This run uses the IHP SG13G2 PDK with a modified .lib file. The gates' delay, capacitance and power values were changed, so the results differ from those of the original IHP SG13G2. The other PDK files (.lef, .gds, wire RC) are unchanged.

==> config.mk <==
export PLATFORM = ihp-sg13g2
export DESIGN_NAME = bcd_updown_counter
export DESIGN_NICKNAME = d
export VERILOG_FILES = /design/src/rtl/bcd_updown_counter.sv
export SDC_FILE = /design/constraint.sdc
export NUM_CORES = 1
export LEC_CHECK = 0
export BUFFER_PORTS_ARGS = -buffer_cell sg13g2_buf_2
export CAP_MARGIN = 5
export CELL_PAD_IN_SITES_DETAIL_PLACEMENT = 0
export CELL_PAD_IN_SITES_GLOBAL_PLACEMENT = 1
export CORE_MARGIN = 25
export CORE_UTILIZATION = 45
export CTS_CLUSTER_DIAMETER = 120
export DETAILED_ROUTE_END_ITERATION = 6
export LIB_FILES = /design/modified/sg13g2_stdcell_typ_1p20V_25C.lib
export PLACE_DENSITY = 0.95
export SYNTH_ARGS = -nofsm -noshare
export SYNTH_HDL_FRONTEND = slang
export SYNTH_SLANG_ARGS = --single-unit
==> constraint.sdc <==
create_clock -name clock_i -period 2.7 [get_ports clock_i]
set_input_delay 0.54 -clock clock_i [delete_from_list [all_inputs] [get_ports clock_i]]
set_output_delay 0.54 -clock clock_i [all_outputs]
set_load 0.01 [all_outputs]
==> src/rtl/bcd_updown_counter.sv <==
// bcd_updown_counter: cascaded BCD up/down counter with load clamp, wrap pulse and optional compare (BCD_MATCH_EN)
module bcd_updown_counter #(
  parameter int DIGITS  = 4,
  parameter int MATCH_W = 4*DIGITS
) (
  input  logic               clock_i,
  input  logic               reset_i,
  input  logic               load_i,
  input  logic [MATCH_W-1:0] data_in_i,
  input  logic               counter_on_i,
  input  logic               counter_up_i,
`ifdef BCD_MATCH_EN
  input  logic [MATCH_W-1:0] match_value_i,
  output logic               match_o,
`endif
  output logic [MATCH_W-1:0] count_o,
  output logic               tc_o,
  output logic               load_err_o
);
  logic [MATCH_W-1:0] count_q, count_d, step_v, clamp_v;
  logic tc_q, tc_d, err_q, err_d, chain, bad;
  logic [3:0] dig, din;
  always_comb begin
    step_v = count_q;
    clamp_v = data_in_i;
    chain = 1'b1;
    bad = 1'b0;
    dig = 4'd0;
    din = 4'd0;
    for (int i = 0; i < DIGITS; i++) begin
      dig = count_q[4*i +: 4];
      din = data_in_i[4*i +: 4];
      step_v[4*i +: 4] = !chain ? dig : counter_up_i ? (dig == 4'd9 ? 4'd0 : dig + 4'd1)
                                                     : (dig == 4'd0 ? 4'd9 : dig - 4'd1);
      chain = chain & (counter_up_i ? dig == 4'd9 : dig == 4'd0);
      clamp_v[4*i +: 4] = din > 4'd9 ? 4'd9 : din;
      bad = bad | (din > 4'd9);
    end
    // chain survives the loop only when every digit sat at the wrap value
    count_d = load_i ? clamp_v : counter_on_i ? step_v : count_q;
    tc_d = !load_i & counter_on_i & chain;
    err_d = load_i & bad;
  end
  always_ff @(posedge clock_i) begin
    if (reset_i) begin
      count_q <= '0;
      tc_q <= 1'b0;
      err_q <= 1'b0;
    end else begin
      count_q <= count_d;
      tc_q <= tc_d;
      err_q <= err_d;
    end
  end
`ifdef BCD_MATCH_EN
  logic match_q;
  always_ff @(posedge clock_i) begin
    if (reset_i) match_q <= 1'b0;
    else match_q <= count_q == match_value_i;
  end
  assign match_o = match_q;
`endif
  assign count_o = count_q;
  assign tc_o = tc_q;
  assign load_err_o = err_q;
endmodule

==> ihp-sg13g2_excerpts/config.mk <==
# Some lines of ihp-sg13g2/config.mk
# The design's config.mk overrides what is set with ?=.
export DONT_USE_CELLS += \
sg13g2_lgcp_1 \
sg13g2_sighold \
sg13g2_slgcp_1 \
sg13g2_dfrbp_2
export IO_PLACER_V ?= Metal2
export IO_PLACER_H ?= Metal3
export CORE_MARGIN ?= 17.5
export PLACE_DENSITY ?= 0.65
export MIN_ROUTING_LAYER    ?= Metal2
export MAX_ROUTING_LAYER    ?= Metal5
==> ihp-sg13g2_excerpts/tech.lef <==
# Some lines of ihp-sg13g2/lef/sg13g2_tech.lef
LAYER Metal1
  TYPE ROUTING ;
  DIRECTION HORIZONTAL ;
  PITCH 0.42 ;
  WIDTH 0.16 ;
END Metal1
LAYER Metal2
  TYPE ROUTING ;
  DIRECTION VERTICAL ;
  PITCH 0.48 ;
  WIDTH 0.20 ;
END Metal2
LAYER Metal3
  TYPE ROUTING ;
  DIRECTION HORIZONTAL ;
  PITCH 0.42 ;
  WIDTH 0.20 ;
END Metal3
LAYER Metal4
  TYPE ROUTING ;
  DIRECTION VERTICAL ;
  PITCH 0.48 ;
  WIDTH 0.20 ;
END Metal4
LAYER Metal5
  TYPE ROUTING ;
  DIRECTION HORIZONTAL ;
  PITCH 0.42 ;
  WIDTH 0.20 ;
END Metal5
# Some lines of ihp-sg13g2/lef/sg13g2_stdcell.lef
SITE CoreSite
  CLASS CORE ;
  SIZE 0.48 BY 3.78 ;
END CoreSite
==> ihp-sg13g2_excerpts/setRC.tcl <==
# Some lines of ihp-sg13g2/setRC.tcl
# kohm/um and pF/um, for estimates until the routed wires are extracted.
set_layer_rc -layer Metal2 -resistance 2.53519E-03 -capacitance 1.69121E-04
set_layer_rc -layer Metal3 -resistance 1.54329E-03 -capacitance 1.82832E-04
set_layer_rc -layer Metal4 -resistance 6.31424E-04 -capacitance 1.66454E-04
set_layer_rc -layer Metal5 -resistance 6.84051E-04 -capacitance 8.57431E-05
set_wire_rc -signal -resistance 2.07259E-03 -capacitance 1.73072E-04
set_wire_rc -clock -resistance 2.48603E-03 -capacitance 1.44812E-04
==> ihp-sg13g2_excerpts/modified/cells.lib <==
/* modified .lib (not the original values) */
/* Excerpt of the modified library that the flow read. It holds, for a selection of cell families,
   the type with the most instances after synthesis (run 1). Some cells of the worst setup path
   after layout (run 1) are included. Some of that path's arcs have their delay table, with only the
   index points near the path's slews and loads. Further tables are examples, with their first few
   index points only. Other cells, attributes and tables are omitted. */
/* /design/modified/sg13g2_stdcell_typ_1p20V_25C.lib (modified) */
library (sg13g2_stdcell_typ_1p20V_25C) {
  delay_model : table_lookup;
  capacitive_load_unit (1,pf);
  leakage_power_unit : "1pW";
  time_unit : "1ns";
  voltage_unit : "1V";
  nom_voltage : 1.2;
  power_lut_template (POWER_7x7ds1) {
    variable_1 : input_transition_time;
    variable_2 : total_output_net_capacitance;
  }
  lu_table_template (TIMING_DELAY_7x7ds1) {
    variable_1 : input_net_transition;
    variable_2 : total_output_net_capacitance;
  }
  power_lut_template (passive_POWER_7x1ds1) {
    variable_1 : input_transition_time;
  }
  cell (sg13g2_a21oi_1) {
    area : 9.072;
    cell_leakage_power : 183.163;
    pin (Y) {
      direction : "output";
      function : "!((A1*A2)+B1)";
      max_capacitance : 0.3;
      timing () {
        related_pin : "A1";
        timing_sense : negative_unate;
        timing_type : combinational;
        cell_rise (TIMING_DELAY_7x7ds1) {
          index_1 ("0.0186, 0.0966");
          index_2 ("0.001, 0.0234");
          values ( \
            "0.0623906, 0.237675", \
            "0.0966216, 0.280845" \
          );
        }
      }
    }
    pin (A1) {
      direction : "input";
      capacitance : 0.00244128;
      rise_capacitance : 0.0024186;
      fall_capacitance : 0.00246396;
    }
    pin (A2) {
      direction : "input";
      capacitance : 0.00247009;
      rise_capacitance : 0.00250761;
      fall_capacitance : 0.00243256;
    }
    pin (B1) {
      direction : "input";
      capacitance : 0.00233141;
      rise_capacitance : 0.00238853;
      fall_capacitance : 0.00227431;
    }
  }
  cell (sg13g2_and2_1) {
    area : 9.072;
    cell_leakage_power : 213.296;
    pin (X) {
      direction : "output";
      function : "(A*B)";
      max_capacitance : 0.3;
      timing () {
        related_pin : "A";
        timing_sense : positive_unate;
        timing_type : combinational;
        cell_rise (TIMING_DELAY_7x7ds1) {
          index_1 ("0.0186, 0.0966, 0.174");
          index_2 ("0.001, 0.0234, 0.039");
          values ( \
            "0.0596677, 0.121574, 0.160907", \
            "0.0886385, 0.151421, 0.190685", \
            "0.10765, 0.171176, 0.210643" \
          );
        }
      }
    }
    pin (A) {
      direction : "input";
      capacitance : 0.00193235;
      rise_capacitance : 0.00193372;
      fall_capacitance : 0.00193096;
    }
    pin (B) {
      direction : "input";
      capacitance : 0.00192745;
      rise_capacitance : 0.00196802;
      fall_capacitance : 0.00188688;
    }
  }
  cell (sg13g2_buf_1) {
    area : 7.2576;
    cell_leakage_power : 153.341;
    pin (X) {
      direction : "output";
      function : "A";
      max_capacitance : 0.3;
      timing () {
        related_pin : "A";
        timing_sense : positive_unate;
        timing_type : combinational;
        cell_fall (TIMING_DELAY_7x7ds1) {
          index_1 ("0.0186, 0.0966");
          index_2 ("0.001, 0.0234, 0.039");
          values ( \
            "0.0595491, 0.121917, 0.161335", \
            "0.0965939, 0.160614, 0.200106" \
          );
        }
      }
    }
    pin (A) {
      direction : "input";
      capacitance : 0.00210495;
      rise_capacitance : 0.00213224;
      fall_capacitance : 0.00207767;
    }
  }
  cell (sg13g2_dfrbpq_1) {
    area : 48.9888;
    cell_leakage_power : 745.353;
    pin (Q) {
      direction : "output";
      function : "IQ";
      max_capacitance : 0.3;
      timing () {
        related_pin : "CLK";
        timing_sense : non_unate;
        timing_type : rising_edge;
        cell_rise (TIMING_DELAY_7x7ds1) {
          index_1 ("0.0186, 0.0966, 0.174");
          index_2 ("0.001, 0.0234, 0.039");
          values ( \
            "0.182885, 0.259221, 0.3099", \
            "0.226843, 0.303851, 0.354667", \
            "0.256876, 0.333742, 0.384545" \
          );
        }
      }
    }
    pin (CLK) {
      direction : "input";
      capacitance : 0.00204956;
      rise_capacitance : 0.00219732;
      fall_capacitance : 0.00187718;
      internal_power () {
        rise_power (passive_POWER_7x1ds1) {
          index_1 ("0.0186, 0.0966");
          values ( \
            "0.00972118, 0.00938124" \
          );
        }
      }
    }
    pin (D) {
      direction : "input";
      capacitance : 0.00105052;
      rise_capacitance : 0.00104305;
      fall_capacitance : 0.00105799;
    }
    pin (RESET_B) {
      direction : "input";
      capacitance : 0.00376413;
      rise_capacitance : 0.00377148;
      fall_capacitance : 0.003758;
    }
    ff (IQ,IQN) {
      clear : "RESET_B'";
      clocked_on : "CLK";
      next_state : "D";
    }
  }
  cell (sg13g2_inv_1) {
    area : 5.4432;
    cell_leakage_power : 89.4645;
    pin (Y) {
      direction : "output";
      function : "!(A)";
      max_capacitance : 0.3;
      timing () {
        related_pin : "A";
        timing_sense : negative_unate;
        timing_type : combinational;
        cell_rise (TIMING_DELAY_7x7ds1) {
          index_1 ("0.0186, 0.0966");
          index_2 ("0.001, 0.0234");
          values ( \
            "0.0240607, 0.0993294", \
            "0.0466051, 0.149033" \
          );
        }
      }
    }
    pin (A) {
      direction : "input";
      capacitance : 0.00194987;
      rise_capacitance : 0.00198506;
      fall_capacitance : 0.00191468;
    }
  }
  cell (sg13g2_mux2_1) {
    area : 18.144;
    cell_leakage_power : 258.656;
    pin (X) {
      direction : "output";
      function : "(!S*A0)+(S*A1)";
      max_capacitance : 0.3;
      timing () {
        related_pin : "A0";
        timing_sense : positive_unate;
        timing_type : combinational;
        cell_rise (TIMING_DELAY_7x7ds1) {
          index_1 ("0.0186, 0.0966");
          index_2 ("0.001, 0.0234");
          values ( \
            "0.0614324, 0.116346", \
            "0.0890472, 0.144219" \
          );
        }
      }
    }
    pin (A0) {
      direction : "input";
      capacitance : 0.00244688;
      rise_capacitance : 0.00248425;
      fall_capacitance : 0.00240951;
    }
    pin (A1) {
      direction : "input";
      capacitance : 0.00253846;
      rise_capacitance : 0.00257567;
      fall_capacitance : 0.00250124;
    }
    pin (S) {
      direction : "input";
      capacitance : 0.00444427;
      rise_capacitance : 0.004485;
      fall_capacitance : 0.00440355;
    }
  }
  cell (sg13g2_nand2_1) {
    area : 7.2576;
    cell_leakage_power : 88.5577;
    pin (Y) {
      direction : "output";
      function : "!(A*B)";
      max_capacitance : 0.3;
    }
    pin (A) {
      direction : "input";
      capacitance : 0.00288593;
      rise_capacitance : 0.00292764;
      fall_capacitance : 0.00284422;
    }
    pin (B) {
      direction : "input";
      capacitance : 0.00297812;
      rise_capacitance : 0.00309603;
      fall_capacitance : 0.0028602;
    }
  }
  cell (sg13g2_nand4_1) {
    area : 10.8864;
    pin (Y) {
      direction : "output";
      function : "!(A*B*C*D)";
      max_capacitance : 0.3;
      timing () {
        related_pin : "B";
        timing_sense : negative_unate;
        timing_type : combinational;
        cell_fall (TIMING_DELAY_7x7ds1) {
          index_1 ("0.0186, 0.0966, 0.174");
          index_2 ("0.0234, 0.039");
          values ( \
            "0.331433, 0.494138", \
            "0.374029, 0.537531", \
            "0.414421, 0.579126" \
          );
        }
      }
    }
    pin (A) {
      direction : "input";
      capacitance : 0.00287103;
      rise_capacitance : 0.00290247;
      fall_capacitance : 0.00283958;
    }
    pin (B) {
      direction : "input";
      capacitance : 0.00301034;
      rise_capacitance : 0.00310698;
      fall_capacitance : 0.00291369;
    }
    pin (C) {
      direction : "input";
      capacitance : 0.00302907;
      rise_capacitance : 0.00313842;
      fall_capacitance : 0.00291972;
    }
    pin (D) {
      direction : "input";
      capacitance : 0.00299934;
      rise_capacitance : 0.00312127;
      fall_capacitance : 0.00287742;
    }
  }
  cell (sg13g2_nor2_1) {
    area : 7.2576;
    cell_leakage_power : 77.9481;
    pin (Y) {
      direction : "output";
      function : "!(A+B)";
      max_capacitance : 0.3;
      internal_power () {
        related_pin : "B";
        rise_power (POWER_7x7ds1) {
          index_1 ("0.0186, 0.0966");
          index_2 ("0.001, 0.0234, 0.039");
          values ( \
            "0.00133116, 0.00158014, 0.00158163", \
            "0.00128145, 0.00142919, 0.00145036" \
          );
        }
      }
    }
    pin (A) {
      direction : "input";
      capacitance : 0.00273661;
      rise_capacitance : 0.00271096;
      fall_capacitance : 0.00276226;
    }
    pin (B) {
      direction : "input";
      capacitance : 0.00262715;
      rise_capacitance : 0.00269349;
      fall_capacitance : 0.00256081;
    }
  }
  cell (sg13g2_nor4_2) {
    area : 21.7728;
    pin (Y) {
      direction : "output";
      function : "!(A+B+C+D)";
      max_capacitance : 0.6;
      timing () {
        related_pin : "D";
        timing_sense : negative_unate;
        timing_type : combinational;
        cell_fall (TIMING_DELAY_7x7ds1) {
          index_1 ("0.174, 0.3294, 0.6408");
          index_2 ("0.001, 0.0468");
          values ( \
            "0.0715589, 0.189649", \
            "0.089305, 0.252643", \
            "0.110289, 0.344482" \
          );
        }
      }
    }
    pin (A) {
      direction : "input";
      capacitance : 0.00518299;
      rise_capacitance : 0.00512312;
      fall_capacitance : 0.00524286;
    }
    pin (B) {
      direction : "input";
      capacitance : 0.00514544;
      rise_capacitance : 0.00512983;
      fall_capacitance : 0.00516105;
    }
    pin (C) {
      direction : "input";
      capacitance : 0.00510485;
      rise_capacitance : 0.00513014;
      fall_capacitance : 0.00507957;
    }
    pin (D) {
      direction : "input";
      capacitance : 0.00498057;
      rise_capacitance : 0.00514681;
      fall_capacitance : 0.00481433;
    }
  }
  cell (sg13g2_o21ai_1) {
    area : 9.072;
    cell_leakage_power : 135.505;
    pin (Y) {
      direction : "output";
      function : "!((A1+A2)*B1)";
      max_capacitance : 0.3;
      timing () {
        related_pin : "A2";
        timing_sense : negative_unate;
        timing_type : combinational;
        cell_rise (TIMING_DELAY_7x7ds1) {
          index_1 ("0.0186, 0.0966");
          index_2 ("0.001, 0.0234");
          values ( \
            "0.0526354, 0.194728", \
            "0.0791077, 0.226793" \
          );
        }
      }
      internal_power () {
        related_pin : "B1";
        rise_power (POWER_7x7ds1) {
          index_1 ("0.0186, 0.0966, 0.174");
          index_2 ("0.001, 0.0234, 0.039");
          values ( \
            "0.00107021, 0.00139475, 0.00138993", \
            "0.000973288, 0.00124559, 0.00127022", \
            "0.00106699, 0.00115418, 0.00124035" \
          );
        }
      }
    }
    pin (A1) {
      direction : "input";
      capacitance : 0.0023938;
      rise_capacitance : 0.00245957;
      fall_capacitance : 0.00232803;
    }
    pin (A2) {
      direction : "input";
      capacitance : 0.00237183;
      rise_capacitance : 0.00250455;
      fall_capacitance : 0.0022391;
    }
    pin (B1) {
      direction : "input";
      capacitance : 0.00227884;
      rise_capacitance : 0.00234273;
      fall_capacitance : 0.00221494;
    }
  }
  cell (sg13g2_or2_1) {
    area : 9.072;
    cell_leakage_power : 108.001;
    pin (X) {
      direction : "output";
      function : "(A+B)";
      max_capacitance : 0.3;
      timing () {
        related_pin : "B";
        timing_sense : positive_unate;
        timing_type : combinational;
        cell_fall (TIMING_DELAY_7x7ds1) {
          index_1 ("0.0186, 0.0966");
          index_2 ("0.001, 0.0234");
          values ( \
            "0.0705334, 0.123652", \
            "0.0967411, 0.150569" \
          );
        }
      }
    }
    pin (A) {
      direction : "input";
      capacitance : 0.00229594;
      rise_capacitance : 0.00228715;
      fall_capacitance : 0.00230472;
    }
    pin (B) {
      direction : "input";
      capacitance : 0.00213632;
      rise_capacitance : 0.00218453;
      fall_capacitance : 0.0020881;
    }
  }
  cell (sg13g2_tiehi) {
    area : 7.2576;
    cell_leakage_power : 52.2595;
    pin (L_HI) {
      direction : "output";
      function : "1";
    }
  }
  cell (sg13g2_xnor2_1) {
    area : 14.5152;
    cell_leakage_power : 297.994;
    pin (Y) {
      direction : "output";
      function : "!(A^B)";
      max_capacitance : 0.3;
      timing () {
        related_pin : "A";
        timing_sense : non_unate;
        timing_type : combinational;
        cell_rise (TIMING_DELAY_7x7ds1) {
          index_1 ("0.0186, 0.0966");
          index_2 ("0.001, 0.0234");
          values ( \
            "0.0467806, 0.160317", \
            "0.0704665, 0.187981" \
          );
        }
      }
    }
    pin (A) {
      direction : "input";
      capacitance : 0.00421634;
      rise_capacitance : 0.00424124;
      fall_capacitance : 0.00419145;
    }
    pin (B) {
      direction : "input";
      capacitance : 0.00381623;
      rise_capacitance : 0.00383221;
      fall_capacitance : 0.00380026;
    }
  }
}
Results with the modified .lib:
* After elaboration in Yosys (flattened, before gate mapping)
Cells that the tools add are included. W data, S select, Z words.
Storage, ports and cells: bits in registers 18, word-level logic and storage cells 68, bits of input ports 21
Operators by class: multiplexer cells 25, magnitude comparators 4, $add $sub $neg 8, bitwise gates (word level) 9, reductions and logical operators 12, eq/ne operators 4
Operators by type and width (count):
- $mux W4 | 19
- $mux W16 | 2
- $add A4 B1 Y4 const B | 4
- $eq A4 B4 Y1 const B | 4
- $gt A4 B4 Y1 const B | 4
- $logic_not A4 Y1 | 4
- $sub A4 B1 Y4 const B | 4
- $reduce_bool A2 Y1 | 4
- $and A1 B1 Y1 | 6
- $reduce_and A2 Y1 | 3
- $mux W1 | 4
- $or A1 B1 Y1 | 3
- $logic_not A1 Y1 | 1

* Logic depth before layout (Yosys ltp)
Gate-level depths: netlist (run 1).
word-level depth 7, mapped depth 8, depth with buffers taken out 6

* Worst setup path before layout (run 1)
OpenSTA, ideal clock, no wires.
path kind input -> register, start point in counter_on_i, end point reg count_q[12] (netlist: count_o[12]), arrival time 1.477 ns, path buffers 0, slack 1.052 ns, stages 5, data required time 2.529 ns, path through nand2b_2 -> nor4_2 -> nand4_1 -> xor2_1 -> a221oi_1
On the way: cells in the longest elaborated chain, start to end 2
RTL lines:
- start, declared | line 10 | input logic counter_on_i,
- $reduce_bool A2 Y1 (no source line)
- $reduce_and A2 Y1 (no source line)
- end signal, assigned | line 50 | count_q <= count_d;
- end, declared | line 20 | logic [MATCH_W-1:0] count_q, count_d, step_v, clamp_v;
No other way between the ends. A chain may end at the register's enable or synchronous reset.

* Worst setup path in the final report (run 1)
start point in counter_up_i, end point reg count_q[14] (netlist: count_o[14])
On the way: cells in the longest elaborated chain, start to end 5, elaborated cells on any way between the ends 11
RTL lines:
- start, declared | line 11 | input logic counter_up_i,
- $mux W1 | line 35 | chain = chain & (counter_up_i ? dig == 4'd9 : dig == 4'd0);
- $and A1 B1 Y1 (2 in series) | line 35
- $reduce_bool A2 Y1 (no source line)
- $reduce_and A2 Y1 (no source line)
Several ways; a longest one is shown, not always the timed one. The select of a mux whose other input is x is not followed.

* Cells and area after synthesis (run 1), for the excerpt's cell types
Instances and area:
- o21ai_1 | count 30, area of all instances 272.2 um^2
- nor2_1 | count 24, area of all instances 174.2 um^2
- dfrbpq_1 | count 18, area of all instances 881.8 um^2
- a21oi_1 | count 15, area of all instances 136.1 um^2
- buf_1 | count 12, area of all instances 87.1 um^2
- nand2_1 | count 12, area of all instances 87.1 um^2
- inv_1 | count 10, area of all instances 54.4 um^2
- and2_1 | count 7, area of all instances 63.5 um^2
- nand4_1 | count 6, area of all instances 65.3 um^2
- xnor2_1 | count 4, area of all instances 58.1 um^2
- or2_1 | count 4, area of all instances 36.3 um^2
- nor4_2 | count 2, area of all instances 43.5 um^2
- mux2_1 | count 1, area of all instances 18.1 um^2
- tiehi | count 1, area of all instances 7.3 um^2
- types not in the excerpt (17) | count 68, area of all instances 769.1 um^2
- all cells | count 214, area of all instances 2754.1 um^2

* Cell delays on the worst setup path of the routed design (run 1)
Loads are pin plus wire capacitance. Wire resistance can move a delay away from a plain table lookup.
Launch: path kind input -> register, input arrival 0.5400 ns
Arcs:
- buf_2 | arc A->X, edges fall->fall, wire delay to the input 0.0000 ns, input slew 0.0001 ns, load capacitance 0.0310 pF, cell delay 0.1041 ns, arrival at the output 0.6442 ns
- buf_1 | arc A->X, edges fall->fall, wire delay to the input 0.0005 ns, input slew 0.0665 ns, load capacitance 0.0216 pF, cell delay 0.1403 ns, arrival at the output 0.7850 ns
- or2_1 | arc B->X, edges fall->fall, wire delay to the input 0.0001 ns, input slew 0.0849 ns, load capacitance 0.0062 pF, cell delay 0.1053 ns, arrival at the output 0.8904 ns
- o21ai_1 | arc A2->Y, edges fall->rise, wire delay to the input 0.0000 ns, input slew 0.0303 ns, load capacitance 0.0147 pF, cell delay 0.1437 ns, arrival at the output 1.0341 ns
- nand4_1 | arc B->Y, edges rise->fall, wire delay to the input 0.0001 ns, input slew 0.1598 ns, load capacitance 0.0262 pF, cell delay 0.4365 ns, arrival at the output 1.4708 ns
- nor4_1 | arc C->Y, edges fall->rise, wire delay to the input 0.0002 ns, input slew 0.4161 ns, load capacitance 0.0086 pF, cell delay 0.3351 ns, arrival at the output 1.8061 ns
- nor4_2 | arc D->Y, edges rise->fall, wire delay to the input 0.0001 ns, input slew 0.2836 ns, load capacitance 0.0016 pF, cell delay 0.0861 ns, arrival at the output 1.8923 ns
End of the path: arrival time 1.8923 ns, data required time 2.7604 ns, slack 0.8681 ns

Results with the modified .lib:
==> results.tsv, run 1 <==
metric	value	unit
status	finished, final reports clean	
area leader, netlist	dfrbpq_1	
post-place instance area	3260	µm²
1st-iter DRT viols	123	
RSZ-0062 raised after global routing	false	
Metal4 WL post-DR	162	µm
setup violators final	0	
Synth top area share	0.320	
Core ar.	5880	µm²
CP Capture Type	flip-flop	
Worst R2R End	count_o[14]	
most common flop cell mapped by yosys	dfrbpq_1	
post-layout min period	1.83	ns
via/cell ratio	5.77	
register area share after synthesis	0.320	
Top Family by Delay on Critical Path	simple AND/OR/NAND/NOR gates	
clock sinks	18	
Hold Startpoint	count_o[13]	
largest family of logic cells by synthesized area	simple AND/OR/NAND/NOR gates	
synth unique cells	31	
compound-gate portion of the synthesized area	0.234	
worst setup margin	0.868	ns
tap cells	0	
Cells after Synth	214	
top-level I/O count	39	
grt ovf	0	
FF-to-FF path depth	5	
Area Overhead vs Synth	21.4	%
initial antenna violation count	0	
worst stage delay on the critical path	0.44	ns
CP max stage cell	nand4_1	
worst rel slew slack	0.834	
WL/cell	21.5	µm
vias post-DR	1628	
Root Driver	buf_4	
Post-DRT Antenna Nets	0	
Power Dens Cells	168	nW/µm²
cts repair resizes	0	
Worst Path Max Fanout	8	
TritonRoute pass-1 iters	4	
main area contributors after synthesis	dfrbpq_1, o21ai_1, nor2_1	
CP cell instances	buf_2 > buf_1 > or2_1 > o21ai_1 > nand4_1 > nor4_1 > nor4_2	
clock-pin slew on the worst setup and hold paths	0.04	ns
simple-gate share of the synthesized area	0.335	
GRT Overall Usage	0.0529	
share of layout cells above drive strength 1	0.170	
pins over their fanout limit	0	
xor/xnor cell area share of the yosys netlist	0.0422	
fin. max-slew vios	0	
final instance area	3340	µm²
multiplexer share of the synthesized area	0.00659	
Buffers on Ports	38	
Setup CP Type	in2reg	
fmax	0.546	GHz
nets@finish	303	
num rows	20	
Ys Warns	1	
CTS Buf Count	5	
Maximum Capacitance Violations	0	
worst endpoint data arrival time	1.89	ns
Fin. Hold Viols	0	
Mapped Avg Cell Area	12.9	µm²
post-detailed-route DRC marker count	0	
H-tree Lvls	2	
HP Class	reg2reg	
reg2reg setup slack	1.01	ns
post-placement setup slack	0.639	ns
vias in the first global route	1627	
Syn Std Cell Area	2750	µm²
Die Wd	128	µm
WHS	0.446	ns
hold depth	3	
Synth top cells by count	o21ai_1, nor2_1, dfrbpq_1	
global-route wire length before repair	9.73	mm
worst-skew pair later-pin latency	0.21	ns
DRT Metal2 WL	3.28	mm
TritonCTS clock tree	done	
Routed Wire Length	6.07	mm
worst vdd ir	0.00132	V
Metal3 Wirelength	2.63	mm
CP required	2.76	ns
die area	16400	µm²
n_diodes	0	
setup bufs post-CTS	0	
Reg-to-Reg Start	count_o[2]	
largest net degree at the start of global routing	9	
Slew @ Worst Pin	0.416	ns
Worst Setup Start Kind	primary input	
WP buf/inv	2	
Pwr Total	0.561	mW
Hold Crit Endpoint	tc_o	
Setup TNS	0	ns
hold buffer count at CTS	0	
placed wire-length estimate	4.99	mm
final worst-path cycle share	0.678	
flops & latches, synth	18	
Final Skew	0.00514	ns
starting density of the core	0.469	
gp weighted congestion	0.518	
clk buf depth	2	
P_leak	167	nW
DIE HEIGHT	128	µm
most frequent cell after synthesis	o21ai_1	
layout make-up:
| class | count | area (µm²) |
|---|---|---|
| Fill cell | 367 | 2530 |
| Multi-Input combinational cell | 171 | 1700 |
| Sequential cell | 18 | 882 |
| Timing Repair Buffer | 58 | 490 |
| Tie cell | 18 | 131 |
| Clock buffer | 7 | 87.1 |
| Inverter | 10 | 54.4 |
logic make-up (layout without fill, tap and decap cells):
group	after synthesis	count (layout)
simple gates	99	99
buf+inv	24	75
flops	18	18
compound gates	63	63
mux	1	1
other cells	1	18
xor+xnor	8	8
how the worst max path moves through the flow:
stage	startpoint	end	slack [ns]	cells past startpoint
floorplan	counter_on_i	count_o[12]	1.05	5
global placement	counter_up_i	count_o[10]	0.72	8
global route	counter_up_i	count_o[10]	0.72	8
detailed placement	counter_up_i	count_o[14]	0.64	7
finish	counter_up_i	count_o[14]	0.87	7
CTS	counter_up_i	count_o[14]	0.86	7
metrics by stage:
step	utilization	cells
global route	0.569	282
detailed placement	0.554	275
CTS	0.569	282
global placement	0.554	275
floorplan	-	231
finish	0.569	282
report_power, final:
group / internal [mW] / switching (mW)
sequential: 0.333 / 0.00995
combinational: 0.0391 / 0.0672
clock: 0.0577 / 0.0541
total: 0.430 / 0.131
registers in the layout (all words and copies together) (netlist names):
signal / count
load_err_o: 1
tc_o: 1
count_o: 16
routing by layer:
layer	up-vias	track usage	part of all wire
Metal1	893	-	-
Metal2	706	0.136	0.54
Metal3	29	0.0821	0.43
Metal4	0	0	0.027
Metal5	-	0	0
placed cells by master, fill, tap and decap left out:
cell type | netlist | final
or3_1 | 1 | 1
nand2_1 | 12 | 12
nand3b_1 | 4 | 4
or2_2 | 2 | 2
and2_1 | 7 | 7
nor2b_1 | 2 | 2
xor2_1 | 4 | 4
nand3_1 | 7 | 7
and3_1 | 2 | 2
buf_2 | 1 | 38
nor2_1 | 24 | 24
buf_4 | 1 | 5
nor3_1 | 9 | 9
xnor2_1 | 4 | 4
a21o_1 | 4 | 4
a22oi_1 | 5 | 5
and4_1 | 2 | 2
nor4_1 | 4 | 4
nand2b_2 | 1 | 1
nor4_2 | 2 | 2
tiehi | 1 | 18
a21oi_1 | 15 | 15
nand2b_1 | 10 | 10
a221oi_1 | 9 | 9
nand4_1 | 6 | 6
or2_1 | 4 | 4
o21ai_1 | 30 | 30
inv_1 | 10 | 10
mux2_1 | 1 | 1
dfrbpq_1 | 18 | 18
buf_1 | 12 | 22
worst register-to-register path, stage by stage, from the launching register on:
cell,delay (ns)
dfrbpq_1,0.27
nand2b_2,0.21
nor4_2,0.20
nand4_1,0.44
nor4_1,0.34
nor4_2,0.09
(Power assumes the default switching activity.)
==> inputs of run 2 (changes only) <==
--- a/config.mk
+++ b/config.mk
@@ -10,11 +10,11 @@
 export CELL_PAD_IN_SITES_DETAIL_PLACEMENT = 0
 export CELL_PAD_IN_SITES_GLOBAL_PLACEMENT = 1
 export CORE_MARGIN = 25
-export CORE_UTILIZATION = 45
+export CORE_UTILIZATION = 38
 export CTS_CLUSTER_DIAMETER = 120
 export DETAILED_ROUTE_END_ITERATION = 6
 export LIB_FILES = /design/modified/sg13g2_stdcell_typ_1p20V_25C.lib
-export PLACE_DENSITY = 0.95
+export PLACE_DENSITY = 0.88
 export SYNTH_ARGS = -nofsm -noshare
 export SYNTH_HDL_FRONTEND = slang
 export SYNTH_SLANG_ARGS = --single-unit
==> constraint.sdc (replaced) <==
create_clock -name clock_i -period 1.5 [get_ports clock_i]
set_input_delay 0.3 -clock clock_i [delete_from_list [all_inputs] [get_ports clock_i]]
set_output_delay 0.3 -clock clock_i [all_outputs]
set_load 0.01 [all_outputs]
Results with the modified .lib:
==> results.tsv, run 2 (synthesis gave the netlist of run 1 again) <==
metric	value	unit
H-tree Lvls	2	
largest net degree at the start of global routing	9	
reg2reg setup slack	0.14	ns
vias in the first global route	1615	
initial antenna violation count	0	
1st-iter DRT viols	85	
crit path launch	count_o[2]	
Comb pwr share	0.190	
CTS Buf Count	5	
Worst R2R End	count_o[12]	
clk buf depth	2	
via/cell ratio	5.86	
setup violators final	0	
most frequent cells in the layout	buf_2, buf_1, o21ai_1, nor2_1	
Sw Ratio	0.240	
CP required	1.54	ns
Multi-input gate area	1700	µm²
num rows	22	
Die Wd	135	µm
hold buffer count at CTS	0	
Setup TNS	0	ns
die area	18300	µm²
HP Class	in2reg	
Power Dens Cells	298	nW/µm²
GRT Overall Usage	0.0473	
most common cell after layout, fill and taps aside	buf_2	
CP cell instances	nand2b_2 > nor4_2 > nand4_1 > buf_2 > xor2_1 > a221oi_1	
CP Capture Type	flip-flop	
clock-pin slew on the worst setup and hold paths	0.04	ns
share of layout cells above drive strength 1	0.171	
worst setup margin	0.140	ns
clock sinks	18	
Worst Path Max Fanout	7	
final worst-path cycle share	0.907	
worst endpoint data arrival time	1.40	ns
post-place instance area	3340	µm²
post-detailed-route DRC marker count	0	
max reg flops	16	
CP max stage cell	dfrbpq_1	
final instance area	3430	µm²
Setup CP Type	reg2reg	
starting density of the core	0.392	
Fin. Hold Viols	0	
TritonCTS clock tree	done	
WL/cell	21.5	µm
Routed Wire Length	6.30	mm
Area Overhead vs Synth	24.4	%
placed wire-length estimate	5.14	mm
Internal	0.776	mW
vias post-DR	1717	
Clk pwr share	0.206	
post-layout min period	1.36	ns
Post-DRT Antenna Nets	0	
Fill cells	456	
n_diodes	0	
fmax	0.735	GHz
gp weighted congestion	0.510	
tap cells	0	
Core ar.	7030	µm²
worst stage delay on the critical path	0.21	ns
Reg power frac	0.604	
nets@finish	314	
Worst Setup Start Kind	flip-flop	
post-placement setup slack	-0.0396	ns
Reg-to-Reg Start	count_o[2]	
Root Driver	buf_4	
cts repair resizes	0	
Maximum Capacitance Violations	0	
FF-to-FF path depth	6	
worst vdd ir	0.00243	V
grt ovf	0	
P_leak	228	nW
top-level I/O count	39	
Buffers on Ports	38	
pins over their fanout limit	0	
hold depth	3	
switching power	0.246	mW
worst rel slew slack	0.919	
Critical Path Sink	count_o[12]	
RSZ-0062 raised after global routing	false	
worst-skew pair later-pin latency	0.22	ns
fin. max-slew vios	0	
status	finished, final reports clean	
Final Skew	0.00511	ns
Slew @ Worst Pin	0.204	ns
setup bufs post-CTS	0	
Register Area	882	µm²
DIE HEIGHT	135	µm
global-route wire length before repair	9.68	mm
TritonRoute pass-1 iters	4	
-- run 2: critical path: cells and delay by family, from the launching register on --
| family | cells | cell delay [ns] |
|---|---|---|
| AOI/OAI and AO/OA | 1 | 0.19 |
| xor gates and xnor gates | 1 | 0.09 |
| buffers and inverters | 1 | 0.17 |
| DFF | 1 | 0.21 |
| and+or+nand+nor | 3 | 0.52 |
-- run 2: stage by stage --
stage / cells / hold WS (ns) / util / total power, mW
2_1_floorplan: 231 / 0.410 / - / 0.739
3_3_place_gp: 286 / 0.414 / 0.475 / 0.818
3_5_place_dp: 286 / 0.415 / 0.475 / 0.819
4_1_cts: 293 / 0.279 / 0.488 / 1.04
5_1_grt: 293 / 0.284 / 0.488 / 1.09
6_report: 293 / 0.287 / 0.488 / 1.02
-- run 2: worst min-delay path by stage --
stage | startpoint | slack (ns) | to
global placement | count_o[0] | 0.41 | count_o[0]
finish | data_in_i[9] | 0.29 | count_o[9]
CTS | reset_i | 0.28 | count_o[14]
global route | data_in_i[9] | 0.28 | count_o[9]
floorplan | data_in_i[11] | 0.41 | count_o[11]
detailed placement | count_o[0] | 0.41 | count_o[0]
-- run 2: power groups by stage --
stage                     Combinational, mW  Clock (mW)  Sequential [mW]
after floorplan                       0.112           0            0.627
final                                 0.194       0.211            0.617
after detailed placement              0.194           0            0.624
after CTS                             0.196       0.223            0.617
after global placement                0.194           0            0.624
after global routing                  0.223       0.246            0.620
-- run 2: area by class of cell --
cell class                      instances  area share
Tie cell                               18      0.0381
Clock buffer                            7      0.0254
Inverter                               10      0.0159
Timing Repair Buffer                   69       0.167
Multi-Input combinational cell        171       0.496
Sequential cell                        18       0.257
-- run 2: routing by layer --
layer,wire length [µm],vias up,global-route usage
Metal4,155,0,0
Metal1,-,920,-
Metal3,3000,29,0.0811
Metal2,3140,768,0.111
Metal5,0,-,0
==> inputs of run 3 (changes only) <==
--- a/config.mk
+++ b/config.mk
@@ -11,6 +11,7 @@
 export CELL_PAD_IN_SITES_GLOBAL_PLACEMENT = 1
 export CORE_MARGIN = 25
 export CORE_UTILIZATION = 38
+export CTS_BUF_LIST = sg13g2_buf_4
 export CTS_CLUSTER_DIAMETER = 120
 export DETAILED_ROUTE_END_ITERATION = 6
 export LIB_FILES = /design/modified/sg13g2_stdcell_typ_1p20V_25C.lib
Results with the modified .lib:
==> results.tsv, run 3 (synthesis gave the netlist of run 1 again) <==
metric	value	unit
status	finished, final reports clean	
gp weighted congestion	0.510	
grt ovf	0	
Root Driver	buf_4	
Pwr Total	1.01	mW
clk buf depth	2	
Fill cells	457	
Internal	0.768	mW
post-place instance area	3340	µm²
FF-to-FF path depth	6	
Reg power frac	0.610	
starting density of the core	0.392	
Setup CP Type	reg2reg	
switching power	0.243	mW
pins over their fanout limit	0	
Routed Wire Length	6.26	mm
Comb pwr share	0.192	
nets@finish	314	
WL/cell	21.4	µm
Reg-to-Reg Start	count_o[2]	
RSZ-0062 raised after global routing	false	
Power Dens Cells	295	nW/µm²
global-route wire length before repair	9.60	mm
Final Skew	0.00565	ns
vias post-DR	1724	
hold buffer count at CTS	0	
top-level I/O count	39	
worst setup margin	0.133	ns
Die Wd	135	µm
largest net degree at the start of global routing	9	
share of layout cells above drive strength 1	0.171	
cts repair resizes	0	
TritonRoute pass-1 iters	4	
DRT Metal2 WL	3.13	mm
final core utilization	0.487	
Metal3 Wirelength	2.99	mm
H-tree Lvls	2	
WHS	0.288	ns
worst-skew pair later-pin latency	0.22	ns
num rows	22	
Worst Path Max Fanout	7	
setup bufs post-CTS	0	
clock sinks	18	
DIE HEIGHT	135	µm
clock-pin slew on the worst setup and hold paths	0.05	ns
post-detailed-route DRC marker count	0	
HP Class	in2reg	
1st-iter DRT viols	88	
tap cells	0	
max reg flops	16	
Metal4 WL post-DR	135	µm
Buffers on Ports	38	
crit path launch	count_o[2]	
Sw Ratio	0.241	
most frequent cells in the layout	buf_2, o21ai_1, buf_1, nor2_1	
n_diodes	0	
final instance area	3420	µm²
worst vdd ir	0.00243	V
Area Overhead vs Synth	24.3	%
TritonCTS clock tree	done	
setup violators final	0	
post-placement setup slack	-0.0396	ns
Setup TNS	0	ns
P_leak	228	nW
CP required	1.54	ns
worst rel slew slack	0.910	
Core ar.	7030	µm²
Fin. Hold Viols	0	
fmax	0.732	GHz
Worst R2R End	count_o[12]	
final worst-path cycle share	0.911	
Critical Path Sink	count_o[12]	
reg2reg setup slack	0.13	ns
most common cell after layout, fill and taps aside	buf_2	
vias in the first global route	1606	
Register Area	882	µm²
Worst Setup Start Kind	flip-flop	
Clk pwr share	0.198	
fin. max-slew vios	0	
DP Cell Count	286	
Post-DRT Antenna Nets	0	
Multi-input gate area	1700	µm²
initial antenna violation count	0	
worst endpoint data arrival time	1.40	ns
via/cell ratio	5.88	
GRT Overall Usage	0.0469	
CTS Buf Count	5	
placed wire-length estimate	5.14	mm
Final Non-Filler Cells	293	
CP Capture Type	flip-flop	
post-layout min period	1.37	ns
Maximum Capacitance Violations	0	
die area	18300	µm²
Slew @ Worst Pin	0.227	ns
-- run 3: layout make-up --
class	instances	share of cell area
clock buffers	5	0.0212
clock inverters	2	0.00318
inverters	10	0.0159
multi-input cells	171	0.497
flip-flops and latches	18	0.258
tie cells	18	0.0382
repair buffers	69	0.167
-- run 3: power groups by stage --
stage	sequential (mW)	combinational [mW]	clock, mW
after floorplan	0.627	0.112	0
after global placement	0.624	0.194	0
after detailed placement	0.624	0.194	0
after CTS	0.617	0.195	0.215
after global routing	0.620	0.223	0.236
final	0.617	0.194	0.200
-- run 3: layer usage --
metal,track usage,part of all wire,vias up
Metal3,0.0813,0.48,29
Metal2,0.109,0.50,776
Metal1,-,-,919
Metal5,0,0,-
Metal4,0,0.022,0
-- run 3: worst min path at each step --
stage                             start     endpoint  slack, ns  depth (start not counted)
after floorplan           data_in_i[11]  count_o[11]       0.41                          2
after global placement       count_o[0]   count_o[0]       0.41                          2
after detailed placement     count_o[0]   count_o[0]       0.41                          2
after CTS                       reset_i  count_o[14]       0.28                          2
after global routing            reset_i  count_o[14]       0.29                          2
final                           reset_i  count_o[14]       0.29                          2
-- run 3: critical path, cell delays in order, from the launching register on --
cell      delay (ns)
dfrbpq_1        0.21
nand2b_2        0.16
nor4_2          0.19
nand4_1         0.17
buf_2           0.17
xor2_1          0.09
a221oi_1        0.19
